[src/rtl/dual_fetch_queue_if.sv]
// Bundles the imem fetch path, the redirect request and the dual decode
// outputs of the instruction fetch queue.
interface dual_fetch_queue_if #(
  parameter int DEPTH   = 8,
  parameter int INSTR_W = 32,
  parameter int PC_W    = 6
);
  localparam int CW = $clog2(DEPTH) + 1;

  logic [PC_W-1:0]    fetch_pc;
  logic [INSTR_W-1:0] imem_instr0;
  logic [INSTR_W-1:0] imem_instr1;
  logic               flush;
  logic [PC_W-1:0]    redirect_pc;
  logic [1:0]         pop_count;
  logic               out_valid0;
  logic               out_valid1;
  logic [INSTR_W-1:0] out_instr0;
  logic [INSTR_W-1:0] out_instr1;
  logic [PC_W-1:0]    out_pcplus1_0;
  logic [PC_W-1:0]    out_pcplus1_1;
  logic [CW-1:0]      count;

  modport slave (
    output fetch_pc,
    input  imem_instr0, imem_instr1, flush, redirect_pc, pop_count,
    output out_valid0, out_valid1, out_instr0, out_instr1,
    output out_pcplus1_0, out_pcplus1_1, count
  );

  modport master (
    input  fetch_pc,
    output imem_instr0, imem_instr1, flush, redirect_pc, pop_count,
    input  out_valid0, out_valid1, out_instr0, out_instr1,
    input  out_pcplus1_0, out_pcplus1_1, count
  );
endinterface

[src/rtl/dual_fetch_queue.sv]
// Dual-issue instruction fetch queue: fetches two words per cycle into a
// circular buffer and presents the two oldest entries to decode.
module dual_fetch_queue #(
  parameter int DEPTH   = 8,
  parameter int INSTR_W = 32,
  parameter int PC_W    = 6
) (
  input logic              clk,
  input logic              rst,
  dual_fetch_queue_if.slave bus
);
  localparam int AW = $clog2(DEPTH);
  localparam int CW = AW + 1;

  logic [INSTR_W-1:0] r_instr [DEPTH];
  logic [PC_W-1:0]    r_pcp   [DEPTH];
  logic [AW-1:0]      r_head;
  logic [AW-1:0]      r_tail;
  logic [CW-1:0]      r_count;
  logic [PC_W-1:0]    r_fetch_pc;

  logic [AW-1:0]      w_head1;
  logic [AW-1:0]      w_tail1;
  logic [PC_W-1:0]    w_pc_p1;
  logic [PC_W-1:0]    w_pc_p2;
  logic [1:0]         w_pop_clip;
  logic [CW-1:0]      w_pop_eff;
  logic               w_push;
  logic               w_valid0;
  logic               w_valid1;

  assign w_head1 = r_head + AW'(1);
  assign w_tail1 = r_tail + AW'(1);
  assign w_pc_p1 = r_fetch_pc + PC_W'(1);
  assign w_pc_p2 = r_fetch_pc + PC_W'(2);

  // Pop request of 3 counts as 2, and never more than what is stored.
  assign w_pop_clip = (bus.pop_count == 2'd3) ? 2'd2 : bus.pop_count;
  assign w_pop_eff  = (CW'(w_pop_clip) > r_count) ? r_count : CW'(w_pop_clip);

  // Fetch decision uses the pre-pop occupancy so pop_count never reaches fetch.
  assign w_push = !bus.flush && (r_count <= CW'(DEPTH - 2));

  always_ff @(posedge clk) begin
    if (w_push) begin
      r_instr[r_tail]  <= bus.imem_instr0;
      r_pcp[r_tail]    <= w_pc_p1;
      r_instr[w_tail1] <= bus.imem_instr1;
      r_pcp[w_tail1]   <= w_pc_p2;
    end
  end

  always_ff @(posedge clk or negedge rst) begin
    if (!rst) begin
      r_head     <= '0;
      r_tail     <= '0;
      r_count    <= '0;
      r_fetch_pc <= '0;
    end else if (bus.flush) begin
      r_head     <= '0;
      r_tail     <= '0;
      r_count    <= '0;
      r_fetch_pc <= bus.redirect_pc;
    end else begin
      if (w_push) begin
        r_tail     <= r_tail + AW'(2);
        r_fetch_pc <= r_fetch_pc + PC_W'(2);
      end
      r_head  <= r_head + w_pop_eff[AW-1:0];
      r_count <= r_count + (w_push ? CW'(2) : CW'(0)) - w_pop_eff;
    end
  end

  assign w_valid0 = (r_count != '0);
  assign w_valid1 = (r_count >= CW'(2));

  assign bus.fetch_pc      = r_fetch_pc;
  assign bus.count         = r_count;
  assign bus.out_valid0    = w_valid0;
  assign bus.out_valid1    = w_valid1;
  assign bus.out_instr0    = w_valid0 ? r_instr[r_head]  : '0;
  assign bus.out_instr1    = w_valid1 ? r_instr[w_head1] : '0;
  assign bus.out_pcplus1_0 = w_valid0 ? r_pcp[r_head]    : '0;
  assign bus.out_pcplus1_1 = w_valid1 ? r_pcp[w_head1]   : '0;
endmodule
[src/flat_wrapper.sv]
// flat-port wrapper written by rule: the top's interface ports become plain ports
module dual_fetch_queue_flat 
#(
  parameter int DEPTH   = 8,
  parameter int INSTR_W = 32,
  parameter int PC_W    = 6
)
  (clk, rst, bus_fetch_pc, bus_imem_instr0, bus_imem_instr1, bus_flush, bus_redirect_pc, bus_pop_count, bus_out_valid0, bus_out_valid1, bus_out_instr0, bus_out_instr1, bus_out_pcplus1_0, bus_out_pcplus1_1, bus_count);
  dual_fetch_queue_if #(.DEPTH(DEPTH), .INSTR_W(INSTR_W), .PC_W(PC_W)) bus_i ();
  input logic clk;
  input logic rst;
  output wire logic [$bits(bus_i.fetch_pc)-1:0] bus_fetch_pc;
  input wire logic [$bits(bus_i.imem_instr0)-1:0] bus_imem_instr0;
  input wire logic [$bits(bus_i.imem_instr1)-1:0] bus_imem_instr1;
  input wire logic [$bits(bus_i.flush)-1:0] bus_flush;
  input wire logic [$bits(bus_i.redirect_pc)-1:0] bus_redirect_pc;
  input wire logic [$bits(bus_i.pop_count)-1:0] bus_pop_count;
  output wire logic [$bits(bus_i.out_valid0)-1:0] bus_out_valid0;
  output wire logic [$bits(bus_i.out_valid1)-1:0] bus_out_valid1;
  output wire logic [$bits(bus_i.out_instr0)-1:0] bus_out_instr0;
  output wire logic [$bits(bus_i.out_instr1)-1:0] bus_out_instr1;
  output wire logic [$bits(bus_i.out_pcplus1_0)-1:0] bus_out_pcplus1_0;
  output wire logic [$bits(bus_i.out_pcplus1_1)-1:0] bus_out_pcplus1_1;
  output wire logic [$bits(bus_i.count)-1:0] bus_count;
  assign bus_fetch_pc = bus_i.fetch_pc;
  assign bus_i.imem_instr0 = bus_imem_instr0;
  assign bus_i.imem_instr1 = bus_imem_instr1;
  assign bus_i.flush = bus_flush;
  assign bus_i.redirect_pc = bus_redirect_pc;
  assign bus_i.pop_count = bus_pop_count;
  assign bus_out_valid0 = bus_i.out_valid0;
  assign bus_out_valid1 = bus_i.out_valid1;
  assign bus_out_instr0 = bus_i.out_instr0;
  assign bus_out_instr1 = bus_i.out_instr1;
  assign bus_out_pcplus1_0 = bus_i.out_pcplus1_0;
  assign bus_out_pcplus1_1 = bus_i.out_pcplus1_1;
  assign bus_count = bus_i.count;
  dual_fetch_queue #(.DEPTH(DEPTH), .INSTR_W(INSTR_W), .PC_W(PC_W)) u_core (.clk(clk), .rst(rst), .bus(bus_i));
endmodule
[config.mk]
export PLATFORM = asap7
export DESIGN_NAME = dual_fetch_queue_flat
export DESIGN_NICKNAME = d
export VERILOG_FILES = /design/src/rtl/dual_fetch_queue_if.sv /design/src/rtl/dual_fetch_queue.sv /design/src/flat_wrapper.sv
export SDC_FILE = /design/constraint.sdc
export NUM_CORES = 1
export LEC_CHECK = 0
export BUFFER_PORTS_ARGS = -buffer_cell BUFx4_ASAP7_75t_R
export CAP_MARGIN = 20
export CORE_ASPECT_RATIO = 2
export CORE_MARGIN = 1
export CORE_UTILIZATION = 33
export CORNER = BC
export DETAILED_ROUTE_END_ITERATION = 7
export GPL_TIMING_DRIVEN = 0
export RECOVER_POWER = 25
export SYNTH_ARGS = -nofsm -noshare
export SYNTH_HDL_FRONTEND = slang
export SYNTH_SLANG_ARGS = --single-unit
[constraint.sdc]
# times in ps, capacitances in fF
create_clock -name clk -period 264 [get_ports clk]
set_input_delay 52.8 -clock clk [delete_from_list [all_inputs] [get_ports clk]]
set_output_delay 52.8 -clock clk [all_outputs]
set_load 1 [all_outputs]
Word-level counts from Yosys, hierarchy flattened:

Memories as Yosys holds them, arrays and structs flattened.
Cells that the tools add are included.

* flip-flop bits (word level): 16
* bits of input ports: 75
* memory bits (writable): 304
* memories kept: 2
* output and inout bits: 88
* word-level logic and storage cells: 37

* order comparisons: 3
* eq/ne operators: 1
* muxes and demuxes: 15
* reductions and logical operators: 4
* add/subtract/negate cells: 8

Memory list
* u_core.r_instr: words 8, bits a word 32, rd ports 2, clocked after Yosys merged registers in 0, write ports 2, line dual_fetch_queue.sv:15 `logic [INSTR_W-1:0] r_instr [DEPTH];`
* u_core.r_pcp: words 8, bits a word 6, rd ports 2, clocked after Yosys merged registers in 0, write ports 2, line dual_fetch_queue.sv:16 `logic [PC_W-1:0] r_pcp [DEPTH];`

Operator list (count)
* two-way mux 32 bit: 2
* two-way mux 6 bit: 4
* two-way mux 3 bit: 3
* two-way mux 4 bit: 2
* adder 3 x 1 -> 3 bit, second input constant: 2
* adder 6 x 1 -> 6 bit, second input constant: 1
* adder 6 x 2 -> 6 bit, second input constant: 1
* adder 4 bit: 1
* >= comparator 4 x 2 -> 1 bit, second input constant: 1
* greater-than comparator 2 x 4 -> 1 bit: 1
* <= comparator 4 x 3 -> 1 bit, second input constant: 1
* two-way mux 2 bit: 2
* nonzero test 4 bit: 1
* subtractor 4 bit: 1
* adder 3 x 2 -> 3 bit, second input constant: 1
* adder 3 bit: 1
* equality test 2 bit, second input constant: 1
* two-way mux 1 bit: 2
* nonzero test 2 bit: 1
* logical AND 1 bit: 1
* zero test 1 bit: 1

Depth between registers and ports, before layout:

Gate-level depths: netlist of run 1.

* depth after elaboration: 6
* mapped depth: 9

Worst setup path before layout of run 1:

No wires, ideal clock.

* path kind: reg2reg
* start point: register u_core.r_count[1] (netlist: u_core.bus.count[1])
* end point: register u_core.r_count[2] (netlist: u_core.bus.count[2])
* arrival: 239.3 ps
* path buffers: 0
* slack: 10.0 ps
* setup time: 14.7 ps
* data required time: 249.3 ps
* clock period less this slack: 254.0 ps
* cell stages (with the launch flop): 8
* cell sequence: DFFASRHQNx1 -> OR3x2 -> AND3x1 -> INVx1 -> FAx1 -> NAND2x1 -> FAx1 -> AND2x2

* cells in the longest elaborated chain, start to end: 6
* elaborated cells on any way between the ends: 8
* those cells by class: add/sub: 2; order compare: 2; mux: 3; reduce/logical: 1

Ends and longest elaborated chain
* start: declaration: line dual_fetch_queue.sv:19 `logic [CW-1:0] r_count;`
* start signal: assignment: line dual_fetch_queue.sv:70 `r_count <= r_count + (w_push ? CW'(2) : CW'(0)) - w_pop_eff;`
* <= comparator 4 x 3 -> 1 bit: line dual_fetch_queue.sv:42 `assign w_push = !bus.flush && (r_count <= CW'(DEPTH - 2));`
* logical AND 1 bit: line dual_fetch_queue.sv:42
* two-way mux 2 bit: line dual_fetch_queue.sv:70
* adder 4 bit: line dual_fetch_queue.sv:70
* subtractor 4 bit (*): line dual_fetch_queue.sv:70
* two-way mux 4 bit (*): line dual_fetch_queue.sv:59 `end else if (bus.flush) begin`

Every way passes the cells marked *; elsewhere a longest branch is shown, timed or not.
A chain may end at the register's enable or synchronous reset.

Final worst setup path of run 1:

* start point: register u_core.r_head[1]
* end point: output port bus_out_instr0[25]

* cells in the longest elaborated chain, start to end: 2

Ends and longest elaborated chain
* start: declaration: line dual_fetch_queue.sv:17 `logic [AW-1:0] r_head;`
* start signal: assignment: line dual_fetch_queue.sv:69 `r_head <= r_head + w_pop_eff[AW-1:0];`
* memory (8 x 32 bit)
* two-way mux 32 bit: line dual_fetch_queue.sv:81 `assign bus.out_instr0 = w_valid0 ? r_instr[r_head] : '0;`
* end: declaration: line flat_wrapper.sv:20 `output wire logic [$bits(bus_i.out_instr0)-1:0] bus_out_instr0;`

Every way passes these cells.

==> results of run 1 <==
-- critical path: stages (launching register included) --
cell	delay, ps
DFFASRHQNx1_ASAP7_75t_R	43
BUFx6f_ASAP7_75t_R	19
BUFx12f_ASAP7_75t_R	16
BUFx12f_ASAP7_75t_R	16
BUFx12f_ASAP7_75t_R	16
BUFx12f_ASAP7_75t_R	18
OA211x2_ASAP7_75t_R	22
AO21x1_ASAP7_75t_R	16
OA211x2_ASAP7_75t_R	26
BUFx6f_ASAP7_75t_R	15
-- registers in the layout (all words and copies together) (netlist names) --
| register | flops |
|---|---|
| u_core.r_instr | 256 |
| u_core.r_pcp | 48 |
| u_core.bus.fetch_pc | 6 |
| u_core.bus.count | 4 |
| u_core.r_head | 3 |
| u_core.r_tail | 2 |
-- area by class of cell --
class	instances	area (µm²)
Fill cell	3881	470
Multi-Input combinational cell	1404	139
Sequential cell	319	94.3
Timing Repair Buffer	216	24.0
Buffer	184	22.6
Inverter	225	9.90
Tap cell	292	8.51
Clock buffer	29	7.73
Tie cell	15	0.656
Clock inverter	3	0.248
-- worst paths after layout --
path	from	endpoint	slack, ps
min	bus_imem_instr1[18]	u_core.r_instr[5][18]	3
max in group asynchronous	rst	u_core.bus.count[0]	236
min reg2reg	u_core.r_pcp[3][1]	u_core.r_pcp[3][1]	46
min in group asynchronous	rst	u_core.r_head[1]	15
max reg2reg	u_core.bus.count[2]	u_core.bus.count[2]	6
max	u_core.r_head[1]	bus_out_instr0[25]	-76
-- logic make-up after synthesis --
logic type	after synthesis
DFF	319
xor gates and xnor gates	8
and+or+nand+nor	667
AOI/OAI and AO/OA	725
other	1
adders and majority gates	4
buffers and inverters	409
-- stage by stage --
step / utilization [%] / total power, W / setup WS [ps] / area (µm²)
finish: 39.6 / 0.0144 / -76.1 / 307
CTS: 39.3 / 0.0141 / -72.4 / 305
global placement: 36.5 / 0.0117 / -46.6 / 284
floorplan: - / 0.00973 / 10.0 / 259
detailed placement: 36.5 / 0.0117 / -45.3 / 284
global route: 39.6 / 0.0147 / -82.0 / 307
-- metal layers --
layer | vias up | global-route usage [%] | routed length (µm)
M6 | 5 | 0 | 0
M1 | 7732 | - | -
M2 | 12500 | 28.5 | 3440
M5 | 7 | 2.29 | 251
M7 | - | 0 | 6
M3 | 1998 | 24.8 | 4530
M4 | 141 | 3.65 | 1330
-- layout by cell type, fill, tap and decap left out, drive strengths merged, types with 4 or more instances in the layout --
cell / Yosys / final
AND2: 214 / 214
AO221: 29 / 29
DFFASRHQN: 15 / 15
OR5: 5 / 5
AND5: 4 / 4
NOR2: 128 / 128
OAI22: 14 / 14
XNOR2: 6 / 6
AND3: 21 / 21
OA222: 11 / 11
OR2: 23 / 23
DFFHQN: 304 / 304
INV: 225 / 228
TIEHI: 1 / 15
AO222: 12 / 12
OR3: 72 / 72
AO21: 346 / 346
AO22: 12 / 12
NAND2: 195 / 195
AOI22: 11 / 11
OA21: 51 / 51
BUF: 184 / 429
AOI211: 11 / 11
OA211: 221 / 221
-- power groups by stage --
stage / combinational, W / clock (W) / sequential [W]
4_1_cts: 0.00857 / 0.00152 / 0.00406
6_report: 0.00878 / 0.00152 / 0.00406
5_1_grt: 0.00899 / 0.00156 / 0.00410
3_5_place_dp: 0.00760 / 0 / 0.00413
3_3_place_gp: 0.00759 / 0 / 0.00414
2_1_floorplan: 0.00567 / 0 / 0.00406
-- timing repair --
item | 4_1_cts | 5_1_grt
endpoints found under the hold margin | 15 | 16
gates resized for setup | 317 | 26
setup buffers | 24 | 4
gates cloned | 10 | 1
hold buffers | 2 | 13
pin swaps | 22 | 14
setup endpoints to repair | 80 | 80
==> results by group, run 1 <==
Worst setup path
  – Arrival time reported for the critical path endpoint: 287 ps
  – Sort of element at the end of the critical path: primary output
  – Largest fanout on the critical path: 8
  – CP Class: reg2out
  – Logic depth of the worst register-to-register path: 8
  – Critical path launch point type: register
  – Worst endpoint required time: 211 ps

Synthesis
  – Portion of synthesized cell area occupied by the leading cell type: 34.4%
  – Simple-gate share of the synthesized area: 23.1%
  – Largest area contributor in the netlist: DFFHQNx1_ASAP7_75t_R
  – Library cell with the highest instance count after synthesis: AO21x1_ASAP7_75t_R
  – Most frequent cells after synthesis: AO21x1_ASAP7_75t_R (336), DFFHQNx1_ASAP7_75t_R (304), INVx1_ASAP7_75t_R (224), OA211x2_ASAP7_75t_R (221), AND2x2_ASAP7_75t_R (214)
  – Compound-gate portion of the synthesized area: 30.1%
  – Number of distinct standard cells referenced by the synthesized netlist: 42
  – Mean instance size in the synthesized netlist: 0.121 µm²
  – Synth Warn #: 1
  – Share of synthesized flip-flops with an asynchronous set or reset: under 10%
  – Register area share after synthesis: a little over a third
  – Most used DFF post-synth: DFFHQNx1_ASAP7_75t_R
  – Synthesized netlist cell count: 2,133
  – Dominant combinational cell family by area after synthesis: compound AO/OA/AOI/OAI gates
  – Synthesis-stage register bit count: approximately 320
  – Largest cells by area after synthesis: DFFHQNx1_ASAP7_75t_R (34%), AO21x1_ASAP7_75t_R (11%), OA211x2_ASAP7_75t_R (10%)
  – Post-synthesis instance area: between 200 and 300 µm²
  – Fraction of synthesized cell area in xor and xnor cells: less than 1%
  – Area share of fa/ha/maj cells after synthesis: less than 1%

Power
  – Combinational fraction of design power: about three fifths
  – Total power per unit cell area: roughly 47,000 nW/µm²
  – Peak supply drop: about 14 mV
  – Total internal power: 0.00898 W
  – Net switching fraction of the power: 37.5%
  – Standby leakage power: 211 nW
  – Clock network fraction of total power: between 10% and 20%
  – Net Sw Power: about 0.0054 W
  – Sequential group share of total power: 28.3%

Die
  – Vertical extent of the die: approximately 42 µm
  – Die boundary width: 21.8 µm
  – Area of the die: roughly 900 µm²
  – Core Area: 777 µm²
  – Initial core utilization: between 30% and 40%
  – Number of rows in the core area: roughly 150
  – Number of primary I/O pins: 163

Global route
  – Global-route wire length before repair: 12.8 mm
  – Remaining global-route overflow: 0
  – Tot GR Track Use: 12.2%
  – Vias in the first global route: 18.3k
  – Maximum number of pins on one net before global-route repair: 25

Clock network
  – Clock H-tree levels: 1
  – CTS buffer count: 18
  – Buffer cell driving the clock tree root: BUFx8_ASAP7_75t_R
  – Maximum buffer depth of the clock tree: 3
  – Clock Latency Late Sink: roughly 70 ps
  – Total clock sinks: between 300 and 400
  – Clock transition at the registers of the reported paths: 17 ps
  – CTS tree: built

STA
  – Setup WS post-layout: -76.1 ps
  – Top achievable clock speed: 2.94 GHz
  – Setup total negative slack: -5386 ps
  – Final period utilization: 129%
  – Setup violators final: just under 80
  – Slew at the pin closest to its max-slew limit: 69.0 ps
  – Remaining max-slew budget at the tightest pin: 78.4%
  – Min Clock Period, post-route: 340 ps
  – Max-slew violation count: 0
  – Largest clock skew in the final design: 7.21 ps
  – RSZ-0062 raised after global routing: true
  – Hold Violations, Final: 0
  – Worst slack on hold paths: 2.53 ps

Worst hold path
  – Hold depth: 2
  – Worst hold-check path type: in2reg

Status
  – Failing checks: setup timing
  – Status: complete, but fails checks

Detailed routing
  – Avg Vias per Cell: 8.31
  – Wire length reported by the detailed router: 9.56 mm
  – Count of unresolved DRC violations after routing: 0
  – Iteration-0 DRC Markers: 526
  – Detailed-route via count: 22.3k
  – Drt first pass iters: 4
  – WL/cell: between 3 and 4 µm
  – ANT nets after route: 0

Job
  – Max-Cap Viols: 0

Final layout
  – Antenna diodes: 0
  – Ratio of cells with drive above 1 in the final layout: 41.6%
  – Final net count: 2,461
  – Final cell count without fillers: 2,687
  – Area Overhead vs Synth: 19.1%

Placement
  – Buffers on Ports: 162
  – Cell Count Post-Placement: about 2.6k
  – Final HPWL DP: 6.58 mm
  – RD Place Congestion: 0.625
Power figures use the tool's default switching activity.
==> run 2, diff against run 1 <==
--- a/config.mk
+++ b/config.mk
@@ -11,6 +11,7 @@
 export CORE_MARGIN = 1
 export CORE_UTILIZATION = 33
 export CORNER = BC
+export CTS_BUF_LIST = BUFx16f_ASAP7_75t_R
 export DETAILED_ROUTE_END_ITERATION = 7
 export GPL_TIMING_DRIVEN = 0
 export RECOVER_POWER = 25
==> run 2 against run 1 <==
Largest cell class unchanged. Routed wire length fell by 0.41%. Fmax rose by 2.9%. Largest power group unchanged. Core utilization fell by 0.22 points. The run still ends with setup timing unresolved.
==> results by group, run 2 (synthesis gave the netlist of run 1 again) <==
Status
  – Status: complete, but fails checks
  – Failing checks: setup timing

Clock network
  – CTS buffer count: 18 (unchanged)
  – Clock Latency Late Sink: 59 ps (-11 ps)
  – Clock transition at the registers of the reported paths: 14 ps (-3 ps)
  – CTS tree: built
  – Buffer cell driving the clock tree root: BUFx16f_ASAP7_75t_R
  – Total clock sinks: 319 (unchanged)
  – Maximum buffer depth of the clock tree: 3 (unchanged)
  – Clock H-tree levels: 1 (unchanged)

Placement
  – Final HPWL DP: 6.58 mm (unchanged)
  – RD Place Congestion: 0.625 (unchanged)
  – Instance area after placement: 284 µm² (unchanged)
  – Cell Count Post-Placement: 2,601 (unchanged)
  – Buffers on Ports: 162 (unchanged)

STA
  – Max-slew violation count: 0 (unchanged)
  – Slew at the pin closest to its max-slew limit: 68.2 ps (-0.768 ps)
  – Setup WS post-layout: -66.4 ps (+9.70 ps)
  – Remaining max-slew budget at the tightest pin: 78.7% (+0.24 points)
  – Worst slack on hold paths: 8.52 ps (+5.99 ps)
  – Top achievable clock speed: 3.03 GHz (+2.9%)
  – RSZ-0062 raised after global routing: true
  – Hold Violations, Final: 0 (unchanged)
  – Min Clock Period, post-route: 330 ps (-9.70 ps)
  – Setup violators final: 77 (unchanged)
  – Final period utilization: 125% (-3.7 points)
  – Largest clock skew in the final design: 5.81 ps (-1.40 ps)

Die
  – Area of the die: 905 µm² (unchanged)
  – Number of primary I/O pins: 163 (unchanged)
  – Number of rows in the core area: 146 (unchanged)
  – Core Area: 777 µm² (unchanged)
  – Vertical extent of the die: 41.5 µm (unchanged)
  – Die boundary width: 21.8 µm (unchanged)
  – Initial core utilization: 33.2% (unchanged)

Power
  – Total power per unit cell area: 46,500 nW/µm² (-0.44%)
  – Overall power of the completed layout: 0.0142 W (-0.99%)
  – Standby leakage power: 210 nW (-0.74%)
  – Peak supply drop: 14.1 mV (+0.96%)

Final layout
  – Area of all placed cells without fillers: 306 µm² (-0.55%)
  – Register name with the most flops: u_core.r_instr
  – Leading cell types in the layout, fill and taps excluded: AO21x1_ASAP7_75t_R (336), DFFHQNx1_ASAP7_75t_R (304), INVx1_ASAP7_75t_R (225), OA211x2_ASAP7_75t_R (221), AND2x2_ASAP7_75t_R (211)
  – Core occupancy in the finished layout: 39.3% (-0.22 points)
  – Final net count: 2,454 (-0.28%)
  – Final cell count without fillers: 2,680 (-0.26%)
  – Area Overhead vs Synth: 18.5%
  – Antenna diodes: 0 (unchanged)
  – Commonest non-fill, non-tap cell in the layout: AO21x1_ASAP7_75t_R
  – Flip-flop count of the largest register after layout: 256 (unchanged)
  – Ratio of cells with drive above 1 in the final layout: 41.3% (-0.30 points)

Global route
  – Remaining global-route overflow: 0 (unchanged)
  – Vias in the first global route: 18.3k (+0.055%)
  – Tot GR Track Use: 12.2% (-0.017 points)
  – Global-route wire length before repair: 12.8 mm (about the same)
  – Maximum number of pins on one net before global-route repair: 25 (unchanged)

Detailed routing
  – M3 Routed Length: 4.46 mm (-1.5%)
  – Drt first pass iters: 4 (unchanged)
  – WL/cell: 3.55 µm (-0.15%)
  – Wire length reported by the detailed router: 9.52 mm (-0.41%)
  – M2 Wirelength: 3.43 mm (-0.32%)
  – ANT nets after route: 0 (unchanged)
  – Detailed-route via count: 22.3k (-0.22%)
  – Count of unresolved DRC violations after routing: 0 (unchanged)
  – M4 wirelength from detailed routing: 1.33 mm (+0.30%)
  – Iteration-0 DRC Markers: 608 (+16%)
  – Avg Vias per Cell: 8.32 (about the same)

Worst setup path
  – Largest fanout on the critical path: 10 (+2)
  – Sort of element at the end of the critical path: primary output
  – Worst endpoint required time: 211 ps (about the same)
  – Arrival time reported for the critical path endpoint: 278 ps (-10 ps)
  – CP Class: reg2out
  – Critical path launch point type: register

Job
  – Max-Cap Viols: 0 (unchanged)

Worst hold path
  – Worst hold-check path type: in2async
## run 2: where the power goes
part	leakage [nW]	internal, W	total [W]	switching [W]
clock	7.26	0.000740	0.00145	0.000707
combinational	153	0.00472	0.00872	0.00400
sequential	49.1	0.00339	0.00406	0.000668
total	210	0.00885	0.0142	0.00537
## run 2: cell type report
type / count / area, µm²
buffer: 184 / 22.0
clock buffer: 21 / 6.74
clock inverter: 11 / 0.685
fill: 3892 / 471
inverter: 225 / 9.89
multi-input combinational: 1404 / 139
sequential: 319 / 94.3
tap: 292 / 8.51
tie: 15 / 0.656
timing repair buffer: 209 / 23.4
## run 2: routing by layer
metal  part of all wire, %  vias to the layer above  track usage (%)
M7                       0                        -                0
M6                   0.011                        0                0
M5                     3.1                        2             2.39
M4                      14                      167             3.70
M3                      47                     1990             24.6
M2                      36                    12400             28.5
M1                       -                     7717                -
## run 2: per-stage QoR
stage	setup TNS [ps]	worst slack [ps]
after floorplan	0	10.0
after CTS	-4436	-62.5
after detailed placement	-2341	-45.3
final	-4681	-66.4
after global placement	-2407	-46.6
after global routing	-4946	-69.9
## run 2: critical path, cell delays in order, from the launching register on
cell and delay [ps]:
DFFASRHQNx1_ASAP7_75t_R 43, BUFx6f_ASAP7_75t_R 18, BUFx12f_ASAP7_75t_R 16, BUFx12f_ASAP7_75t_R 15, BUFx3_ASAP7_75t_R 27, NAND2x1_ASAP7_75t_R 8, OA211x2_ASAP7_75t_R 26, OR3x1_ASAP7_75t_R 21
AND3x1_ASAP7_75t_R 16, BUFx4_ASAP7_75t_R 20
## run 2: final timing paths
path	startpoint	end	slack [ps]	cells past startpoint
worst min-delay path	rst	u_core.r_head[1]	9	2
worst max register to register	u_core.bus.count[0]	u_core.r_instr[6][28]	6	8
worst max-delay path	u_core.r_head[1]	bus_out_instr0[10]	-66	9
min in group clk	bus_imem_instr0[13]	u_core.r_instr[4][13]	12	2
max in group asynchronous	rst	u_core.bus.fetch_pc[1]	241	2
worst min register to register	u_core.r_pcp[3][1]	u_core.r_pcp[3][1]	46	2
## run 2: what timing repair did
item / CTS / global route
setup endpoints to repair: 80 / 80
hold buffers: 1 / 0
setup buffers: 22 / 10
endpoints found under the hold margin: 15 / 0
resized for setup: 290 / 39
pin swaps: 17 / 18
gates cloned: 11 / 3
